**src/rtl/lif_frame_scheduler.sv**
```systemverilog
// Time-multiplexed LIF controller: one shared update datapath walks all neurons
// in index order per frame and publishes the frame's spike vector at the end.
module lif_frame_scheduler #(
  parameter int unsigned N_NEURONS = 4,
  parameter int unsigned WIDTH     = 8,
  parameter int unsigned THRESHOLD = 200
) (
  input  logic                         clk,
  input  logic                         rst_n,
  input  logic                         ena,
  input  logic                         start,
  input  logic [N_NEURONS*WIDTH-1:0]   currents,
  input  logic [$clog2(N_NEURONS)-1:0] sel,
  output logic                         busy,
  output logic                         done,
  output logic [N_NEURONS-1:0]         spikes,
  output logic [WIDTH-1:0]             state_out
);

  localparam int unsigned      IDXW     = $clog2(N_NEURONS);
  localparam int unsigned      SUMW     = WIDTH + 1;
  localparam logic [IDXW-1:0]  LAST_IDX = IDXW'(N_NEURONS - 1);
  localparam logic [WIDTH-1:0] THRESH   = WIDTH'(THRESHOLD);

  typedef enum logic [1:0] {
    S_IDLE   = 2'd0,
    S_UPDATE = 2'd1,
    S_DONE   = 2'd2
  } state_t;

  state_t                       r_state;
  logic [IDXW-1:0]              r_idx;
  logic [N_NEURONS*WIDTH-1:0]   r_snap;
  logic [WIDTH-1:0]             r_mem [N_NEURONS];
  logic [N_NEURONS-1:0]         r_shadow;
  logic [N_NEURONS-1:0]         r_spikes;
  logic                         r_busy;
  logic                         r_done;

  logic [WIDTH-1:0]             w_cur [N_NEURONS];
  logic [WIDTH-1:0]             w_c;
  logic [WIDTH-1:0]             w_s;
  logic [SUMW-1:0]              w_sum;
  logic [WIDTH-1:0]             w_sat;
  logic                         w_fire;
  logic [WIDTH-1:0]             w_new;
  logic [N_NEURONS-1:0]         w_shadow_next;

  for (genvar k = 0; k < N_NEURONS; k++) begin : g_unpack
    assign w_cur[k] = r_snap[k*WIDTH +: WIDTH];
  end

  // Shared LIF datapath for the neuron currently addressed by r_idx.
  always_comb begin
    w_c                  = w_cur[r_idx];
    w_s                  = r_mem[r_idx];
    w_sum                = SUMW'(w_c) + SUMW'(w_s >> 1);
    w_sat                = w_sum[WIDTH] ? '1 : w_sum[WIDTH-1:0];
    w_fire               = (w_sat >= THRESH);
    w_new                = w_fire ? '0 : w_sat;
    w_shadow_next        = r_shadow;
    w_shadow_next[r_idx] = w_fire;
  end

  // Frame sequencer, register file and registered outputs; ena=0 holds everything.
  always_ff @(posedge clk or negedge rst_n) begin
    if (!rst_n) begin
      r_state  <= S_IDLE;
      r_idx    <= '0;
      r_snap   <= '0;
      r_shadow <= '0;
      r_spikes <= '0;
      r_busy   <= 1'b0;
      r_done   <= 1'b0;
      for (int k = 0; k < N_NEURONS; k++) begin
        r_mem[k] <= '0;
      end
    end else if (ena) begin
      case (r_state)
        S_IDLE: begin
          if (start) begin
            r_state  <= S_UPDATE;
            r_snap   <= currents;
            r_idx    <= '0;
            r_shadow <= '0;
            r_busy   <= 1'b1;
          end
        end
        S_UPDATE: begin
          r_mem[r_idx] <= w_new;
          r_shadow     <= w_shadow_next;
          r_idx        <= r_idx + IDXW'(1);
          if (r_idx == LAST_IDX) begin
            r_state  <= S_DONE;
            r_spikes <= w_shadow_next;
            r_done   <= 1'b1;
          end
        end
        S_DONE: begin
          r_state <= S_IDLE;
          r_busy  <= 1'b0;
          r_done  <= 1'b0;
        end
        default: begin
          r_state <= S_IDLE;
        end
      endcase
    end
  end

  assign busy      = r_busy;
  assign done      = r_done;
  assign spikes    = r_spikes;
  assign state_out = r_mem[sel];

endmodule
```
**config.mk**
```make
export PLATFORM = asap7
export DESIGN_NAME = lif_frame_scheduler
export DESIGN_NICKNAME = d
export VERILOG_FILES = /design/src/rtl/lif_frame_scheduler.sv
export SDC_FILE = /design/constraint.sdc
export NUM_CORES = 1
export LEC_CHECK = 0
export BUFFER_PORTS_ARGS = -buffer_cell BUFx3_ASAP7_75t_R
export CORE_MARGIN = 2
export CORE_UTILIZATION = 50
export CORNER = BC
export CTS_CLUSTER_DIAMETER = 10
export DETAILED_ROUTE_END_ITERATION = 10
export PLACE_DENSITY_LB_ADDON = 0.12
export REMOVE_ABC_BUFFERS = 1
export SLEW_MARGIN = 5
export SYNTH_ARGS = -nofsm -noshare
export SYNTH_HDL_FRONTEND = slang
export SYNTH_SLANG_ARGS = --single-unit
```
**constraint.sdc**
```tcl
# times in ps, capacitances in fF
create_clock -name clk -period 540 [get_ports clk]
set_clock_uncertainty 15 [all_clocks]
set_input_delay 27 -clock clk [delete_from_list [all_inputs] [get_ports clk]]
set_output_delay 27 -clock clk [all_outputs]
set_load 2 [all_outputs]
```
==> impl_metrics.env, run 1 <==
export IMPL_ir_drop_uv=7520
export IMPL_grt_pass1_wl_um=2480
export IMPL_dominantRegCellSynth="DFFASRHQNx1"
export IMPL_die_h_um=16.1
export IMPL_yosys_cell_types_count=39
export IMPL_grt_usage_pct=7.25
export IMPL_wl_m3_um=762
export IMPL_ant_nets=0
export IMPL_clock_path_buffers=2
export IMPL_io_buffers=51
export IMPL_grt_pass1_vias=5178
export IMPL_dp_hpwl_um=1030
export IMPL_drtPass1Iterations=4
export IMPL_final_hold_violation_count=0
export IMPL_maxSlewViolCount=0
export IMPL_critPathTopFamily="compound AO/OA/AOI/OAI gates"
export IMPL_end_kind="flip-flop"
export IMPL_synth_top_area_cell="DFFASRHQNx1"
export IMPL_cts_sinks=77
export IMPL_fmax_mhz=2240
export IMPL_drc_errors=0
export IMPL_setup_tns_ps=0
export IMPL_grt_max_degree=78
export IMPL_cts_tree="built"
export IMPL_wl_m4_um=110
export IMPL_cts_clk_slew_worst_paths_ps=18
export IMPL_synth_seq_cells=77
export IMPL_crit_chain="BUFx3 -> AND2x2 -> AO211x2 -> AOI22x1 -> INVx1 -> FAx1 -> OR3x1 -> AND4x1 -> OA211x2 -> OAI21x1 -> AO21x1 -> AO21x2 -> AO22x2"
export IMPL_root_buffer="BUFx4"
export IMPL_slowest_stage="DFFASRHQNx1"
export IMPL_max_stage_delay_ps=52
export IMPL_worstSetupStartpointType="flip-flop"
export IMPL_grt_setup_unrepaired="no"
export IMPL_drive_above_1_share_pct=41.5
export IMPL_synth_top_cell_area_share_pct=40.0
export IMPL_wl_per_cell_um=1.84
export IMPL_drt_m2_wl_um=598
export IMPL_via_per_inst=6.54
export IMPL_reg2reg_to="r_mem[16]"
export IMPL_tightest_slew_ps=208
export IMPL_path_buf_inv=2
export IMPL_hp_class="input pin to asynchronous set/reset pin"
export IMPL_crit_type="flip-flop to flip-flop"
export IMPL_n_antenna_cell=0
export IMPL_async_flop_share_pct=100
export IMPL_grt_ovfl_total=0
export IMPL_core_um2=142
export IMPL_critPathRequiredTime_ps=569
export IMPL_gp_congestion=0.566
export IMPL_post_route_min_period_ps=446
export IMPL_fp_dieW_um=16.1
export IMPL_htreeDepth=3
export IMPL_synth_most_common_cell="DFFASRHQNx1"
export IMPL_start_util_pct=51.2
export IMPL_die_area_um2=258
export IMPL_nets=773
export IMPL_maxCapViolCount=0
export IMPL_critical_path_reg2reg_startpoint="r_idx[0]"
export IMPL_r2r_cells=13
export IMPL_area_growth_pct=22.7
export IMPL_insertion_delay_ps=48
export IMPL_post_route_period_util_pct=82.6
export IMPL_setup_violations=0
export IMPL_cts_resized=0
export IMPL_synth_common_cells="DFFASRHQNx1 (77), AO21x1 (71), INVx1 (55)"
export IMPL_leakage_nw=44.7
export IMPL_rrSetupSlack_ps=94
export IMPL_yosysWarnings=1
export IMPL_crit_arrival_ps=475
export IMPL_synthesis_area_um2=72.9
export IMPL_yosysSeqAreaShare_pct=40.0
export IMPL_slew_headroom_pct=34.9
export IMPL_syn_avg_cell_area_um2=0.139
export IMPL_p_total_w=0.00182
export IMPL_topRoutingLayerUsed="M5"
export IMPL_powerDensity_nw_per_um2=20400
export IMPL_path_max_fanout=51
export IMPL_outcome="finished clean"
export IMPL_cts_setup_buffers=0
export IMPL_synthTopCellsByArea="DFFASRHQNx1 (40%), AO21x1 (8.5%), NOR2x1 (6.0%), AND2x2 (5.5%), NAND2x1 (4.9%)"
export IMPL_wl_um=1520
export IMPL_dr_total_vias=5405
export IMPL_synth_cells=523
export IMPL_ios=52
export IMPL_rows=44
export IMPL_drt_initial_drc_count=122
export IMPL_cts_buffers=9
flip-flops by register name, summed over array words and instances, names as in the netlist:
| register | flops |
|---|---|
| r_shadow | 3 |
| done | 1 |
| busy | 1 |
| r_state | 2 |
| spikes | 4 |
| r_mem | 32 |
| r_idx | 2 |
| r_snap | 32 |
per-stage QoR:
stage / hold slack (ps) / utilization [%] / cell area, µm² / cells / setup WS [ps]
2_1_floorplan: -4.90 / - / 73.0 / 568 / 36.1
3_3_place_gp: 25.3 / 56.4 / 80.4 / 710 / 107
3_5_place_dp: 25.4 / 56.4 / 80.4 / 710 / 100
4_1_cts: 7.35 / 62.8 / 89.4 / 826 / 97.3
5_1_grt: 1.40 / 62.8 / 89.4 / 826 / 77.7
6_report: 1.34 / 62.8 / 89.4 / 826 / 93.8
layout by cell type (no fill, tap or decap), types with 9 or more instances in the layout:
cell type / instances
AO22x2: 15
BUFx4: 9
OA211x2: 25
TIEHIx1: 77
BUFx2: 101
BUFx3: 54
NOR2x1: 50
AO21x1: 71
DFFASRHQNx1: 77
INVx1: 55
NAND2x1: 41
AO211x2: 13
OR2x2: 9
OA21x2: 10
AND2x2: 46
AND3x1: 10
worst register-to-register path: stages (launching register included):
cell and delay [ps]:
DFFASRHQNx1 52, BUFx3 48, AND2x2 35, AO211x2 19
AOI22x1 18, INVx1 13, FAx1 26, OR3x1 16
AND4x1 26, OA211x2 23, OAI21x1 24, AO21x1 39
AO21x2 44, AO22x2 44
cell type report:
type	count	area (µm²)
Clock buffer	12	1.50
Clock inverter	3	0.219
Fill cell	777	53.0
Inverter	57	2.58
Multi-Input combinational cell	357	37.9
Sequential cell	77	29.2
Tap cell	88	2.57
Tie cell	77	3.37
Timing Repair Buffer	155	12.1
how the worst max path moves through the flow:
stage,start,endpoint,cells past startpoint
after global routing,r_idx[0],r_mem[8],13
after floorplan,r_idx[0],r_mem[10],12
after CTS,r_idx[0],r_mem[8],13
after global placement,r_idx[0],r_mem[9],13
after detailed placement,r_idx[0],r_mem[8],13
final,r_idx[0],r_mem[16],13
kinds of logic (layout without fill, tap and decap cells):
family	after synthesis	count (layout)	share of synthesized area, %
AO/OA/AOI/OAI	173	173	28.3
flip-flops	77	77	40.0
XOR/XNOR	8	8	1.80
AND/OR/NAND/NOR	170	170	20.7
buffers and inverters	88	227	7.88
adder cells (fa/ha/maj)	6	6	1.18
other	1	77	0.0600
per-layer routing:
layer  vias to the layer above  global-route usage, %
M7                           -                      0
M6                           0                      0
M5                           0                   2.31
M4                          42                   1.79
M3                         267                   14.9
M2                        2983                   16.2
M1                        2113                      -
timing repair:
| action | 4_1_cts | 5_1_grt |
|---|---|---|
| endpoints found under the setup margin | 0 | 0 |
| hold endpoints to repair | 54 | 0 |
| hold buffers | 101 | 0 |
power by group:
group,switching (W),total (W),internal [W]
logic,0.000642,0.00124,0.000596
clock network,0.0000753,0.000147,0.0000716
registers,0.0000884,0.000437,0.000348
total,0.000806,0.00182,0.00102
No activity file was read; power rests on OpenSTA's default activity.
==> run 2, diff against run 1 <==
--- a/config.mk
+++ b/config.mk
@@ -5,6 +5,7 @@
 export SDC_FILE = /design/constraint.sdc
 export NUM_CORES = 1
 export LEC_CHECK = 0
+export ABC_AREA = 1
 export BUFFER_PORTS_ARGS = -buffer_cell BUFx3_ASAP7_75t_R
 export CORE_MARGIN = 2
 export CORE_UTILIZATION = 50
==> constraint.sdc (replaced) <==
# times in ps, capacitances in fF
create_clock -name clk -period 400 [get_ports clk]
set_clock_uncertainty 15 [all_clocks]
set_input_delay 20 -clock clk [delete_from_list [all_inputs] [get_ports clk]]
set_output_delay 20 -clock clk [all_outputs]
set_load 2 [all_outputs]
==> impl_metrics.env, run 2 <==
export IMPL_utilization_pct=62.9
export IMPL_nets=847
export IMPL_rows=45
export IMPL_wl_um=1580
export IMPL_hp_class="input pin to asynchronous set/reset pin"
export IMPL_synth_most_common_cell="NOR2x1"
export IMPL_drive_above_1_share_pct=27.2
export IMPL_async_flop_share_pct=100
export IMPL_crit_type="flip-flop to flip-flop"
export IMPL_grt_setup_unrepaired="no"
export IMPL_grt_pass1_wl_um=2590
export IMPL_setup_violations=0
export IMPL_n_antenna_cell=0
export IMPL_syn_avg_cell_area_um2=0.130
export IMPL_critical_path_reg2reg_startpoint="r_idx[0]"
export IMPL_via_per_inst=6.24
export IMPL_crit_arrival_ps=388
export IMPL_htreeDepth=3
export IMPL_drc_errors=0
export IMPL_yosysWarnings=1
export IMPL_die_h_um=16.4
export IMPL_mostFrequentLayoutCells="NOR2x1 (135), BUFx2 (104), AO21x1 (82)"
export IMPL_root_buffer="BUFx4"
export IMPL_wl_per_cell_um=1.76
export IMPL_drt_m2_wl_um=589
export IMPL_dominantRegCellSynth="DFFASRHQNx1"
export IMPL_dr_total_vias=5627
export IMPL_synthesis_area_um2=77.1
export IMPL_cts_resized=0
export IMPL_maxCapViolCount=0
export IMPL_postCtsHoldBufs=102
export IMPL_grt_max_degree=78
export IMPL_final_hold_violation_count=0
export IMPL_grt_usage_pct=7.42
export IMPL_cts_clk_slew_worst_paths_ps=17
export IMPL_rrSetupSlack_ps=30
export IMPL_reg2reg_to="r_shadow[2]"
export IMPL_cts_setup_buffers=0
export IMPL_worstSetupStartpointType="flip-flop"
export IMPL_synth_top_cell_area_share_pct=37.9
export IMPL_fmax_mhz=2710
export IMPL_dp_hpwl_um=1070
export IMPL_final_fill_count=807
export IMPL_wl_m3_um=813
export IMPL_ios=52
export IMPL_synth_cells=592
export IMPL_drtPass1Iterations=3
export IMPL_post_route_period_util_pct=92.4
export IMPL_r2r_cells=16
export IMPL_synth_common_cells="NOR2x1 (136), AO21x1 (82), DFFASRHQNx1 (77)"
export IMPL_cts_tree="built"
export IMPL_tightest_slew_ps=186
export IMPL_yosysSeqAreaShare_pct=37.9
export IMPL_clock_path_buffers=2
export IMPL_post_route_min_period_ps=370
export IMPL_critPathRequiredTime_ps=418
export IMPL_critPathTopFamily="simple AND/OR/NAND/NOR gates"
export IMPL_drt_initial_drc_count=60
export IMPL_maxSlewViolCount=0
export IMPL_yosys_cell_types_count=29
export IMPL_cts_buffers=9
export IMPL_final_common_cell="NOR2x1"
export IMPL_grt_pass1_vias=5458
export IMPL_gp_congestion=0.565
export IMPL_wl_m4_um=117
export IMPL_cts_sinks=77
export IMPL_slowest_stage="DFFASRHQNx1"
export IMPL_start_util_pct=51.5
export IMPL_register_area_um2=29.2
export IMPL_synthTopCellsByArea="DFFASRHQNx1 (38%), NOR2x1 (15%), AO21x1 (9.3%), OAI21x1 (7.7%), NAND2x1 (6.6%)"
export IMPL_area_growth_pct=22.2
export IMPL_slew_headroom_pct=41.8
export IMPL_synth_seq_cells=77
export IMPL_core_um2=150
export IMPL_max_stage_delay_ps=58
export IMPL_io_buffers=51
export IMPL_insertion_delay_ps=48
export IMPL_multiInputGateArea_um2=41.8
export IMPL_fp_dieW_um=16.4
export IMPL_end_kind="flip-flop"
export IMPL_path_max_fanout=41
export IMPL_path_buf_inv=3
export IMPL_crit_chain="BUFx6f -> NOR2x1 -> INVx1 -> AOI21x1 -> NOR2x1 -> FAx1 -> INVx1 -> NOR2x1 -> OAI21x1 -> OAI21x1 -> NOR2x1 -> NAND2x1 -> NOR2x2 -> OAI21x1 -> NAND2x1 -> OAI21x1"
export IMPL_ant_nets=0
export IMPL_die_area_um2=269
export IMPL_synth_top_area_cell="DFFASRHQNx1"
export IMPL_outcome="finished clean"
export IMPL_grt_ovfl_total=0
[run 2: cell count changes after synthesis, moves of 8 or more]
cell,previous run,this run
OA211x2,25,0
AO22x2,15,0
AND3x1,10,1
AO21x1,71,82
AND2x2,46,18
NAND2x1,41,58
OAI21x1,7,51
AO211x2,13,0
NOR2x1,50,136
OR2x2,9,1
AOI21x1,7,43
[run 2: cell families (layout without fill, tap and decap cells)]
group / Yosys count / count (layout) / share of synthesized area (%)
simple gates: 223 / 223 / 26.0
compound gates: 188 / 188 / 25.5
buf+inv: 91 / 235 / 7.93
flops: 77 / 77 / 37.9
xor+xnor: 11 / 11 / 2.31
fa+ha+maj: 1 / 1 / 0.265
other cells: 1 / 77 / 0.0568
[run 2: final cells by class]
cell class | instances | area share, %
Tie cell | 77 | 3.58
Sequential cell | 77 | 31.0
Multi-Input combinational cell | 423 | 44.4
Timing Repair Buffer | 160 | 13.4
Tap cell | 90 | 2.79
Clock buffer | 15 | 1.94
Inverter | 60 | 2.91
[run 2: metrics by stage]
stage               TNS (ps)  hold slack, ps  setup slack (ps)  area (µm²)  instances
floorplan              -3672           -11.9              -109        77.0        637
finish                     0            1.62              30.5        94.1        902
detailed placement         0            19.0              39.2        84.9        785
global route               0           0.967              18.9        94.1        902
global placement           0            18.9              43.7        84.9        785
CTS                        0            1.01              36.1        94.1        902
[run 2: per-layer routing]
metal | vias up | share of wire [%] | track usage, %
M1 | 2236 | - | -
M2 | 3095 | 37 | 16.2
M3 | 256 | 51 | 15.6
M4 | 40 | 7.4 | 1.77
M5 | 0 | 4.1 | 2.46
M6 | 0 | 0 | 0
M7 | - | 0 | 0
[run 2: how the worst max path moves through the flow]
stage               startpoint     endpoint  slack [ps]  cells after the start
global route          r_idx[0]  r_shadow[1]          19                     16
global placement      r_idx[0]     r_mem[0]          44                     14
finish                r_idx[0]  r_shadow[2]          30                     16
CTS                   r_idx[0]    r_mem[22]          36                     14
detailed placement    r_idx[0]  r_shadow[0]          39                     16
floorplan             r_idx[0]    r_mem[21]        -109                     14
Power of run 2 is left out: the tool's default activity adds up to more than one toggle a clock period on the data nets, which glitch-free logic cannot reach.
==> run 3, diff against run 2 <==
--- a/config.mk
+++ b/config.mk
@@ -7,8 +7,10 @@
 export LEC_CHECK = 0
 export ABC_AREA = 1
 export BUFFER_PORTS_ARGS = -buffer_cell BUFx3_ASAP7_75t_R
+export CELL_PAD_IN_SITES_DETAIL_PLACEMENT = 1
+export CELL_PAD_IN_SITES_GLOBAL_PLACEMENT = 2
 export CORE_MARGIN = 2
-export CORE_UTILIZATION = 50
+export CORE_UTILIZATION = 36
 export CORNER = BC
 export CTS_CLUSTER_DIAMETER = 10
 export DETAILED_ROUTE_END_ITERATION = 10
@@ -18,3 +20,4 @@
 export SYNTH_ARGS = -nofsm -noshare
 export SYNTH_HDL_FRONTEND = slang
 export SYNTH_SLANG_ARGS = --single-unit
+export TNS_END_PERCENT = 20
==> impl_metrics.env, run 3 (synthesis results as in run 2) <==
export IMPL_outcome="finished clean"
export IMPL_cts_resized=0
export IMPL_mostFrequentLayoutCells="NOR2x1 (135), BUFx2 (102), AO21x1 (82)"
export IMPL_ant_nets=0
export IMPL_fin_cells=921
export IMPL_root_buffer="BUFx4"
export IMPL_n_antenna_cell=0
export IMPL_multiInputGateArea_um2=41.8
export IMPL_cts_tree="built"
export IMPL_drt_initial_drc_count=109
export IMPL_htreeDepth=3
export IMPL_maxCapViolCount=0
export IMPL_crit_chain="BUFx6f -> INVx6 -> BUFx3 -> NOR2x1 -> OAI21x1 -> NAND2x1 -> NAND2x1 -> OR2x2 -> AOI21x1 -> INVx1 -> OAI21x1 -> NOR2x1 -> NAND2x1 -> NOR2x2 -> OAI22x1 -> AOI21x1"
export IMPL_die_area_um2=347
export IMPL_rows=53
export IMPL_via_per_inst=6.23
export IMPL_drt_m2_wl_um=727
export IMPL_setup_violations=0
export IMPL_final_common_cell="NOR2x1"
export IMPL_end_kind="flip-flop"
export IMPL_hp_class="input pin to asynchronous set/reset pin"
export IMPL_cts_sinks=77
export IMPL_register_area_um2=29.2
export IMPL_clock_path_buffers=2
export IMPL_reg2reg_to="r_mem[16]"
export IMPL_crit_arrival_ps=395
export IMPL_drc_errors=0
export IMPL_area_growth_pct=23.2
export IMPL_grt_ovfl_total=0
export IMPL_fmax_mhz=2660
export IMPL_grt_usage_pct=6.52
export IMPL_cts_setup_buffers=0
export IMPL_critical_path_reg2reg_startpoint="r_idx[0]"
export IMPL_cts_clk_slew_worst_paths_ps=17
export IMPL_slowest_stage="DFFASRHQNx1"
export IMPL_grt_max_degree=78
export IMPL_path_max_fanout=14
export IMPL_wl_m3_um=935
export IMPL_grt_pass1_vias=5818
export IMPL_drtPass1Iterations=4
export IMPL_final_fill_count=1454
export IMPL_grt_pass1_wl_um=2920
export IMPL_final_hold_violation_count=0
export IMPL_nets=852
export IMPL_post_route_min_period_ps=376
export IMPL_slew_headroom_pct=36.9
export IMPL_wl_um=1820
export IMPL_post_route_period_util_pct=94.1
export IMPL_insertion_delay_ps=48
export IMPL_wl_per_cell_um=1.98
export IMPL_dr_total_vias=5740
export IMPL_r2r_cells=16
export IMPL_tightest_slew_ps=202
export IMPL_place_inst=806
export IMPL_start_util_pct=37.1
export IMPL_critPathRequiredTime_ps=418
export IMPL_fp_dieW_um=18.6
export IMPL_grt_setup_unrepaired="no"
export IMPL_ios=52
export IMPL_io_buffers=51
export IMPL_max_stage_delay_ps=50
export IMPL_gp_congestion=0.554
export IMPL_rrSetupSlack_ps=24
export IMPL_wl_m4_um=105
export IMPL_die_h_um=18.6
export IMPL_dp_hpwl_um=1280
export IMPL_drive_above_1_share_pct=27.5
export IMPL_core_um2=208
export IMPL_crit_type="flip-flop to flip-flop"
export IMPL_worstSetupStartpointType="flip-flop"
export IMPL_maxSlewViolCount=0
export IMPL_path_common_cell="NAND2x1"
export IMPL_cts_buffers=9
run 3: changes by cell type in the layout (fill, tap and decap cells not counted):
cell    delta
BUFx3      +3
BUFx2      -2
BUFx6f     +2
BUFx8      -1
INVx3      +1
run 3: how the worst max path moves through the flow:
stage / startpoint / endpoint / slack, ps / depth (start not counted)
floorplan: r_idx[0] / r_mem[21] / -109 / 14
global placement: r_idx[0] / r_mem[0] / 35 / 16
detailed placement: r_idx[0] / r_mem[0] / 33 / 16
CTS: r_idx[0] / r_mem[16] / 29 / 16
global route: r_idx[0] / r_mem[16] / 11 / 16
finish: r_idx[0] / r_mem[16] / 24 / 16
run 3: what timing repair did:
| item | 4_1_cts | 5_1_grt |
|---|---|---|
| hold buffers | 102 | 0 |
| endpoints found under the setup margin | 0 | 0 |
| hold endpoints to repair | 73 | 0 |
run 3: cell type report:
cell class	instances	area share [%]
multi-input cells	423	44.0
flip-flops and latches	77	30.8
repair buffers	165	13.9
tie cells	77	3.55
well taps	106	3.26
inverters	60	2.89
clock buffers	12	1.58
clock inverters	1	0.0768
run 3: stage by stage:
step | setup WS [ps] | utilization [%] | TNS [ps] | hold WS (ps) | area, µm²
after floorplan | -109 | - | -3672 | -11.9 | 77.0
after global placement | 35.0 | 41.3 | 0 | 18.9 | 85.9
after detailed placement | 33.1 | 41.3 | 0 | 19.1 | 85.9
after CTS | 29.3 | 45.7 | 0 | 0.563 | 94.9
after global routing | 11.0 | 45.7 | 0 | 0.194 | 94.9
final | 23.8 | 45.7 | 0 | 0.0966 | 94.9
run 3: routing by layer:
metal | share of wire [%] | up-vias | global-route usage [%]
M2 | 40 | 3271 | 13.9
M1 | - | 2244 | -
M7 | 0 | - | 0
M3 | 51 | 180 | 14.0
M6 | 0 | 0 | 0
M5 | 3.0 | 0 | 1.88
M4 | 5.8 | 45 | 1.71
run 3: critical path: cells and delay by family, from the launching register on:
family	cells	cell delay, ps
simple gates	7	118
compound gates	5	84
buf+inv	4	76
flops	1	50
Power of run 3 is left out for the same reason.
